$ cat src/rtl/serial_subtractor.sv
// Bit-serial two's-complement subtractor: D = A - B - Bi, one bit per clock, LSB first.
// Operands load on start; D/Bo/V/Z are held until the next completion or reset.
module serial_subtractor #(
    parameter int WIDTH = 8
) (
    input  logic             clk,
    input  logic             rst,
    input  logic             start,
    input  logic [WIDTH-1:0] A,
    input  logic [WIDTH-1:0] B,
    input  logic             Bi,
    output logic             busy,
    output logic             done,
    output logic [WIDTH-1:0] D,
    output logic             Bo,
    output logic             V,
    output logic             Z
);

    localparam int CW = $clog2(WIDTH);

    typedef enum logic [1:0] {S_IDLE, S_SHIFT, S_DONE} state_t;

    state_t           state_q, state_d;
    logic [WIDTH-1:0] op_a_q, op_a_d;
    logic [WIDTH-1:0] op_b_q, op_b_d;
    logic [WIDTH-1:0] res_q, res_d;
    logic             br_q, br_d;
    logic [CW-1:0]    cnt_q, cnt_d;
    logic             a_msb_q, a_msb_d;
    logic             b_msb_q, b_msb_d;
    logic [WIDTH-1:0] d_q, d_d;
    logic             bo_q, bo_d;
    logic             v_q, v_d;
    logic             z_q, z_d;

    logic             bit_a, bit_b, bit_d, br_nx;
    logic [WIDTH-1:0] res_shift;

    // One full-subtractor cell; the borrow flop closes the loop across cycles.
    always_comb begin
        bit_a     = op_a_q[0];
        bit_b     = op_b_q[0];
        bit_d     = bit_a ^ bit_b ^ br_q;
        br_nx     = (~bit_a & bit_b) | (~(bit_a ^ bit_b) & br_q);
        res_shift = {bit_d, res_q[WIDTH-1:1]};
    end

    always_comb begin
        state_d = state_q;
        op_a_d  = op_a_q;
        op_b_d  = op_b_q;
        res_d   = res_q;
        br_d    = br_q;
        cnt_d   = cnt_q;
        a_msb_d = a_msb_q;
        b_msb_d = b_msb_q;
        d_d     = d_q;
        bo_d    = bo_q;
        v_d     = v_q;
        z_d     = z_q;
        unique case (state_q)
            S_IDLE: begin
                if (start) begin
                    op_a_d  = A;
                    op_b_d  = B;
                    br_d    = Bi;
                    cnt_d   = '0;
                    a_msb_d = A[WIDTH-1];
                    b_msb_d = B[WIDTH-1];
                    state_d = S_SHIFT;
                end
            end
            S_SHIFT: begin
                op_a_d = op_a_q >> 1;
                op_b_d = op_b_q >> 1;
                res_d  = res_shift;
                br_d   = br_nx;
                cnt_d  = cnt_q + CW'(1);
                // Last bit: publish the result in the same edge it is formed.
                if (cnt_q == CW'(WIDTH - 1)) begin
                    d_d     = res_shift;
                    bo_d    = br_nx;
                    v_d     = (a_msb_q ^ b_msb_q) & (res_shift[WIDTH-1] ^ a_msb_q);
                    z_d     = (res_shift == '0);
                    state_d = S_DONE;
                end
            end
            S_DONE: begin
                state_d = S_IDLE;
            end
            default: begin
                state_d = S_IDLE;
            end
        endcase
    end

    always_ff @(posedge clk) begin
        if (rst) begin
            state_q <= S_IDLE;
            op_a_q  <= '0;
            op_b_q  <= '0;
            res_q   <= '0;
            br_q    <= 1'b0;
            cnt_q   <= '0;
            a_msb_q <= 1'b0;
            b_msb_q <= 1'b0;
            d_q     <= '0;
            bo_q    <= 1'b0;
            v_q     <= 1'b0;
            z_q     <= 1'b0;
        end else begin
            state_q <= state_d;
            op_a_q  <= op_a_d;
            op_b_q  <= op_b_d;
            res_q   <= res_d;
            br_q    <= br_d;
            cnt_q   <= cnt_d;
            a_msb_q <= a_msb_d;
            b_msb_q <= b_msb_d;
            d_q     <= d_d;
            bo_q    <= bo_d;
            v_q     <= v_d;
            z_q     <= z_d;
        end
    end

    assign busy = (state_q == S_SHIFT);
    assign done = (state_q == S_DONE);
    assign D    = d_q;
    assign Bo   = bo_q;
    assign V    = v_q;
    assign Z    = z_q;

endmodule

$ cat config.mk
export PLATFORM = ihp-sg13g2
export DESIGN_NAME = serial_subtractor
export DESIGN_NICKNAME = d
export VERILOG_FILES = /design/src/rtl/serial_subtractor.sv
export SDC_FILE = /design/constraint.sdc
export NUM_CORES = 1
export LEC_CHECK = 0
export BUFFER_PORTS_ARGS = -buffer_cell sg13g2_buf_2
export CORE_MARGIN = 17
export CORE_UTILIZATION = 46
export DETAILED_ROUTE_END_ITERATION = 12
export GPL_ROUTABILITY_DRIVEN = 0
export HOLD_SLACK_MARGIN = 0.15
export PLACE_DENSITY = 0.68
export SYNTH_ARGS = -nofsm -noshare
export SYNTH_HDL_FRONTEND = slang
export SYNTH_SLANG_ARGS = --single-unit
$ cat constraint.sdc
create_clock -name clk -period 2.45 [get_ports clk]
set_input_delay 0.1225 -clock clk [delete_from_list [all_inputs] [get_ports clk]]
set_output_delay 0.1225 -clock clk [all_outputs]
set_load 0.05 [all_outputs]
==> results of run 1 <==
==> cell usage after synthesis (2+ instances only) <==
cell / number / share of area [%]
or3_1: 14 / 4.9
nor2_1: 14 / 2.8
dfrbpq_1: 42 / 56
nor3_1: 2 / 0.50
nand2b_1: 3 / 0.75
inv_1: 6 / 0.90
buf_1: 6 / 1.2
a22oi_1: 5 / 1.5
buf_2: 4 / 0.99
and2_1: 2 / 0.50
buf_4: 2 / 0.80
o21ai_1: 30 / 7.5
xnor2_1: 3 / 1.2
mux2_1: 3 / 1.5
a21oi_1: 32 / 8.0
nand2_1: 35 / 7.0
==> what timing repair did <==
action / in CTS / in global routing
endpoints found under the hold margin: 5 / 0
gates resized for setup: 0 / 0
hold buffers: 5 / 0
==> tightest hold or removal path, stage by stage <==
cell and delay (ps):
buf_2 50, nor2_1 30, a22oi_1 60, nor2_1 40
nor2_1 50
==> metrics by stage <==
| stage | hold WS, ps | worst slack (ps) |
|---|---|---|
| floorplan | 237 | 1500 |
| global placement | 263 | 1240 |
| detailed placement | 263 | 1150 |
| CTS | 179 | 1130 |
| global route | 173 | 1010 |
| finish | 184 | 1110 |
==> worst max path at each step <==
stage               start        end  slack (ps)  cells past startpoint
2_1_floorplan  state_q[1]       done        1500                      3
3_3_place_gp   state_q[0]  op_b_q[6]        1240                      6
3_5_place_dp   state_q[0]  op_b_q[5]        1150                      6
4_1_cts        state_q[0]  op_b_q[5]        1130                      6
5_1_grt        state_q[0]  op_a_q[6]        1010                      6
6_report       state_q[0]  op_b_q[5]        1110                      6
==> power by group through the flow <==
stage	clock network, mW	registers [mW]	logic (mW)
detailed placement	0	0.985	0.0946
finish	0.308	0.973	0.101
global route	0.340	0.975	0.114
CTS	0.314	0.973	0.0998
global placement	0	0.985	0.0930
floorplan	0	0.980	0.0696
==> registers in the layout, summed over array words and instances, names as in the netlist <==
signal / cells
D: 8
op_a_q: 8
op_b_q: 8
res_q: 7
cnt_q: 3
state_q: 2
Bo: 1
V: 1
Z: 1
a_msb_q: 1
b_msb_q: 1
br_q: 1
==> kinds of logic (layout without fill, tap and decap cells) <==
logic type,after synthesis,after routing
compound gates,69,69
xor+xnor,3,3
buf+inv,19,76
other cells,1,42
mux,3,3
simple gates,76,76
flops,42,42
==> per-layer routing <==
| layer | GRT usage, % | share of wire, % |
|---|---|---|
| Metal2 | 16.1 | 57 |
| Metal3 | 9.47 | 43 |
| Metal4 | 0 | 0.34 |
| Metal5 | 0 | 0 |
==> area by class of cell <==
class	instances	share of cell area [%]
timing repair buffer	55	11.2
clock inverter	6	0.729
inverter	6	0.729
clock buffer	9	2.92
tie	42	6.80
sequential	42	45.9
multi-input combinational	151	31.7
==> run metrics, run 1 <==
final instance area ~4500 um2; Layout Cells excl Fill 311; worst slew pin tran roughly 430 ps; Initial Util between 40% and 50%; Crit. End Element flip-flop; # IOs 33; # diodes 0; PwrDens roughly 310 nW/um2; Metal4 WL 22 um; Synth Cell Area around 3600 um2; Simple-Gate Fraction of Synth Area roughly 18%; Critical Path RT ~2600 ps; Nets approximately 330; via/cell ratio 5.23; setup tns final 0 ps; fraction of layout instances using a drive strength above 1 between 10 and 15%; status finished clean; Worst-Skew Late Latency about 230 ps; Tap Cells 0; fin. max-slew vios 0; sequential share of the synthesized area a little under three fifths; slowest CP cell dfrbpq_1; Syn Inst Count between 200 and 250; area grow syn2layout 22.8%; Max Clk Rate about 750 MHz; clk slew on worst S/H paths ~40 ps; post-synthesis xor/xnor area fraction around 1.2%; most frequent cells in the layout dfrbpq_1 (42), tiehi (42), nand2_1 (35); post-synthesis mux area share under 10%; antenna viol nets, final 0; critical path class flip-flop to flip-flop; r2r startpoint state_q[0]; critical path data arrival time roughly 1400 ps; max-fanout violation count 0; root cell of the clock tree buf_4; flop2flop setup slack 1110 ps; Detailed Routing Iterations Pass 1 4; DRC viols 0; Setup Skew ~4.5 ps; footprint of the multi-input gates about 1400 um2; gr ovfl total 0; Reg2Reg Depth 6; relative slew slack between 80% and 90%; die width around 120 um; Tot Pwr 1.38 mW; mean area per synthesized cell approximately 17 um2; utilization after layout between 50% and 60%; min-delay src A[0]; Max stage delay on crit path 280 ps; Reg area 2060 um2; WL final ~6500 um; Final Hold Fails 0; PortBufs 32; initial DRC count 60; RSZ-0062 raised after global routing false; Core Region between 7000 and 8000 um2; Seq cells post-synth 42; compound-gate portion of the synthesized area between 10% and 20%; global-route wire length before repair approximately 11000 um; routed length per instance roughly 21 um; delay-heaviest family, CP buffers and inverters; detailed-route via count 1625; wl on Metal2 approximately 3700 um; Worst Hold Depth 5; row cnt 23; worst reg2reg path endpoint op_b_q[5]; Internal 1.14 mW; startpoint types flip-flop; switch share roughly 17%; CP Max Fanout 8; total number of yosys warnings 1; crit share post-route 54.7%; filler cell count between 400 and 500; crit path cell chain buf_1 > inv_1 > a21oi_2 > buf_1 > o21ai_1 > a21oi_1; DP HPWL approximately 5000 um; Die ar. between 15000 and 20000 um2; Max IR drop VDD between 0.002 and 0.003 V; number of global-route vias before repair 1751; Worst Hold Class primary input to flip-flop; CTS tree built; Routed Metal3 length around 2800 um; Hold Path End op_a_q[0]; cts bufs inserted 9; final worst path period need about 1300 ps; postcts setup bufs 0; Distinct cells, synth 26; GRT Util Overall 6.19%; largest net degree at the start of global routing 9; H-tree depth 3; post-place instance area approximately 4200 um2; P_leak roughly 220 nW; Die Ht 123 um; most used cell, CP buf_1; clock sink count 42; Buf+Inv Stages, Crit Path 3; largest family of logic cells by synthesized area simple AND/OR/NAND/NOR gates; Gate power share 7.3%; maxcap violations 0; Flop pwr share 70.4%; initial antenna violation count 0; clock power share 22.3%; cell count after placement between 200 and 300; Final Setup Violations 0; NetSw between 0.2 and 0.25 mW; maximum root-to-sink buffer count 2; Primary FF master, synth dfrbpq_1
Note: power is estimated with default switching activity, not from simulation.
==> inputs of run 2 (changes only) <==
Settings changed: PLACE_DENSITY 0.68 to 0.71.
Clock period 2.45 ns to 1.1 ns, I/O delays scaled along.
==> run metrics, run 2 (synthesized netlist as in run 1, its figures left out) <==
die width 123 um; crit path cell chain dlygate4sd3_1 > buf_2 > inv_1 > nor3_2 > mux2_1 > and2_1; flop2flop setup slack roughly 100 ps; maximum root-to-sink buffer count 2; clk slew on worst S/H paths 40 ps; Max Clk Rate between 900 and 1000 MHz; fin. max-slew vios 0; Flop pwr share 70.0%; Die Ht ~120 um; Max IR drop VDD roughly 0.012 V; # diodes 0; Final WS setup 77.4 ps; setup tns final 0 ps; Setup Skew between 6 and 7 ps; # IOs 33; Crit. End Element flip-flop; utilization after layout between 60% and 70%; Gate power share approximately 8.5%; H-tree depth 3; Worst Hold Class primary input to flip-flop; Tap Cells 0; Core Region roughly 7700 um2; final worst path period need 1020 ps; relative slew slack between 80 and 90%; Placement Setup Slack roughly 80 ps; fraction of layout instances using a drive strength above 1 between 15 and 20%; footprint of the multi-input gates ~1400 um2; crit share post-route approximately 93%; Worst Hold Depth 4; global-route wire length before repair between 10000 and 15000 um; max-fanout violation count 0; maxcap violations 0; most common cell after layout, fill and taps aside tiehi; P_leak roughly 200 nW; critical path class primary input to flip-flop; clock sink count 42; routed length per instance between 15 and 20 um; startpoint types primary input; Final Setup Violations 0; DRC viols 0; via/cell ratio 5.24; r2r startpoint cnt_q[2]; WL final 6540 um; CTS tree built; row cnt 23; initial DRC count between 60 and 70; slowest CP cell dlygate4sd3_1; Critical Path RT 1220 ps; Worst-Skew Late Latency ~230 ps; Detailed Routing Iterations Pass 1 4; Final Hold Fails 0; most frequent cells in the layout tiehi (42), dfrbpq_1 (41), nand2_1 (35), buf_2 (35), a21oi_1 (32); antenna viol nets, final 0; CP Max Fanout 8; min-delay src A[1]; number of global-route vias before repair approximately 1.8k; detailed-route via count ~1.7k; GRT Util Overall 6.18%; gr ovfl total 0; root cell of the clock tree buf_4; Max stage delay on crit path roughly 360 ps; Internal ~2.6 mW; switch share ~17%; DP HPWL 4790 um; Reg2Reg Depth 5; PwrDens ~640 nW/um2; Initial Util a little under half; worst reg2reg path endpoint D[0]; critical path data arrival time about 1100 ps; Nets 345; largest net degree at the start of global routing 9; clock power share 21.5%; area grow syn2layout 31.5%; Reg area between 2000 and 2500 um2; Die ar. ~15000 um2; initial antenna violation count 0; NetSw roughly 0.5 mW; worst slew pin tran roughly 400 ps; status finished clean; PortBufs 32; filler cell count 417; Hold Path End op_a_q[1]; cts bufs inserted 9
run 2: per-stage QoR:
step                      cell area, um2  std cells  hold WS, ps  power, mW
after global placement              4270        293          205       2.40
after CTS                           4740        326          158       3.10
after detailed placement            4270        293          208       2.41
after floorplan                     3950        254          169       2.34
final                               4800        329          166       3.09
after global routing                4800        329          173       3.20
run 2: per-layer routing:
layer   up-vias  GRT usage, %  wire length, um
Metal1      955             -                -
Metal2      747          16.8             3700
Metal3       23          8.94             2740
Metal4        0             0               97
Metal5        -             0                0
run 2: final cells by class:
cell class,instances,area share [%]
flip-flops and latches,42,42.9
multi-input cells,151,29.8
repair buffers,73,16.9
tie cells,42,6.35
clock buffers,9,2.72
clock inverters,6,0.681
inverters,6,0.681
run 2: power groups by stage:
stage               logic [mW]  registers (mW)  clock network [mW]
floorplan                0.155            2.18                   0
global placement         0.215            2.19                   0
CTS                      0.258            2.16               0.680
finish                   0.264            2.17               0.665
detailed placement       0.217            2.19                   0
global route             0.296            2.17               0.733
run 2: worst max path at each step:
stage / startpoint / cells after the start / end
floorplan: state_q[1] / 3 / done
global placement: state_q[0] / 4 / br_q
detailed placement: cnt_q[2] / 5 / D[0]
CTS: state_q[0] / 5 / busy
global route: cnt_q[0] / 5 / D[0]
finish: start / 6 / a_msb_q
run 2: critical path, delay by kind of cell:
kind	cells	cell delay, ps
muxes	1	210
and+or+nand+nor	2	300
buffers and inverters	3	590
run 2: timing repair:
item,in CTS,in global routing
setup buffers,0,3
hold buffers,18,0
gates cloned,0,0
gates resized for setup,4,8
setup endpoints to repair,2,11
endpoints found under the hold margin,31,0
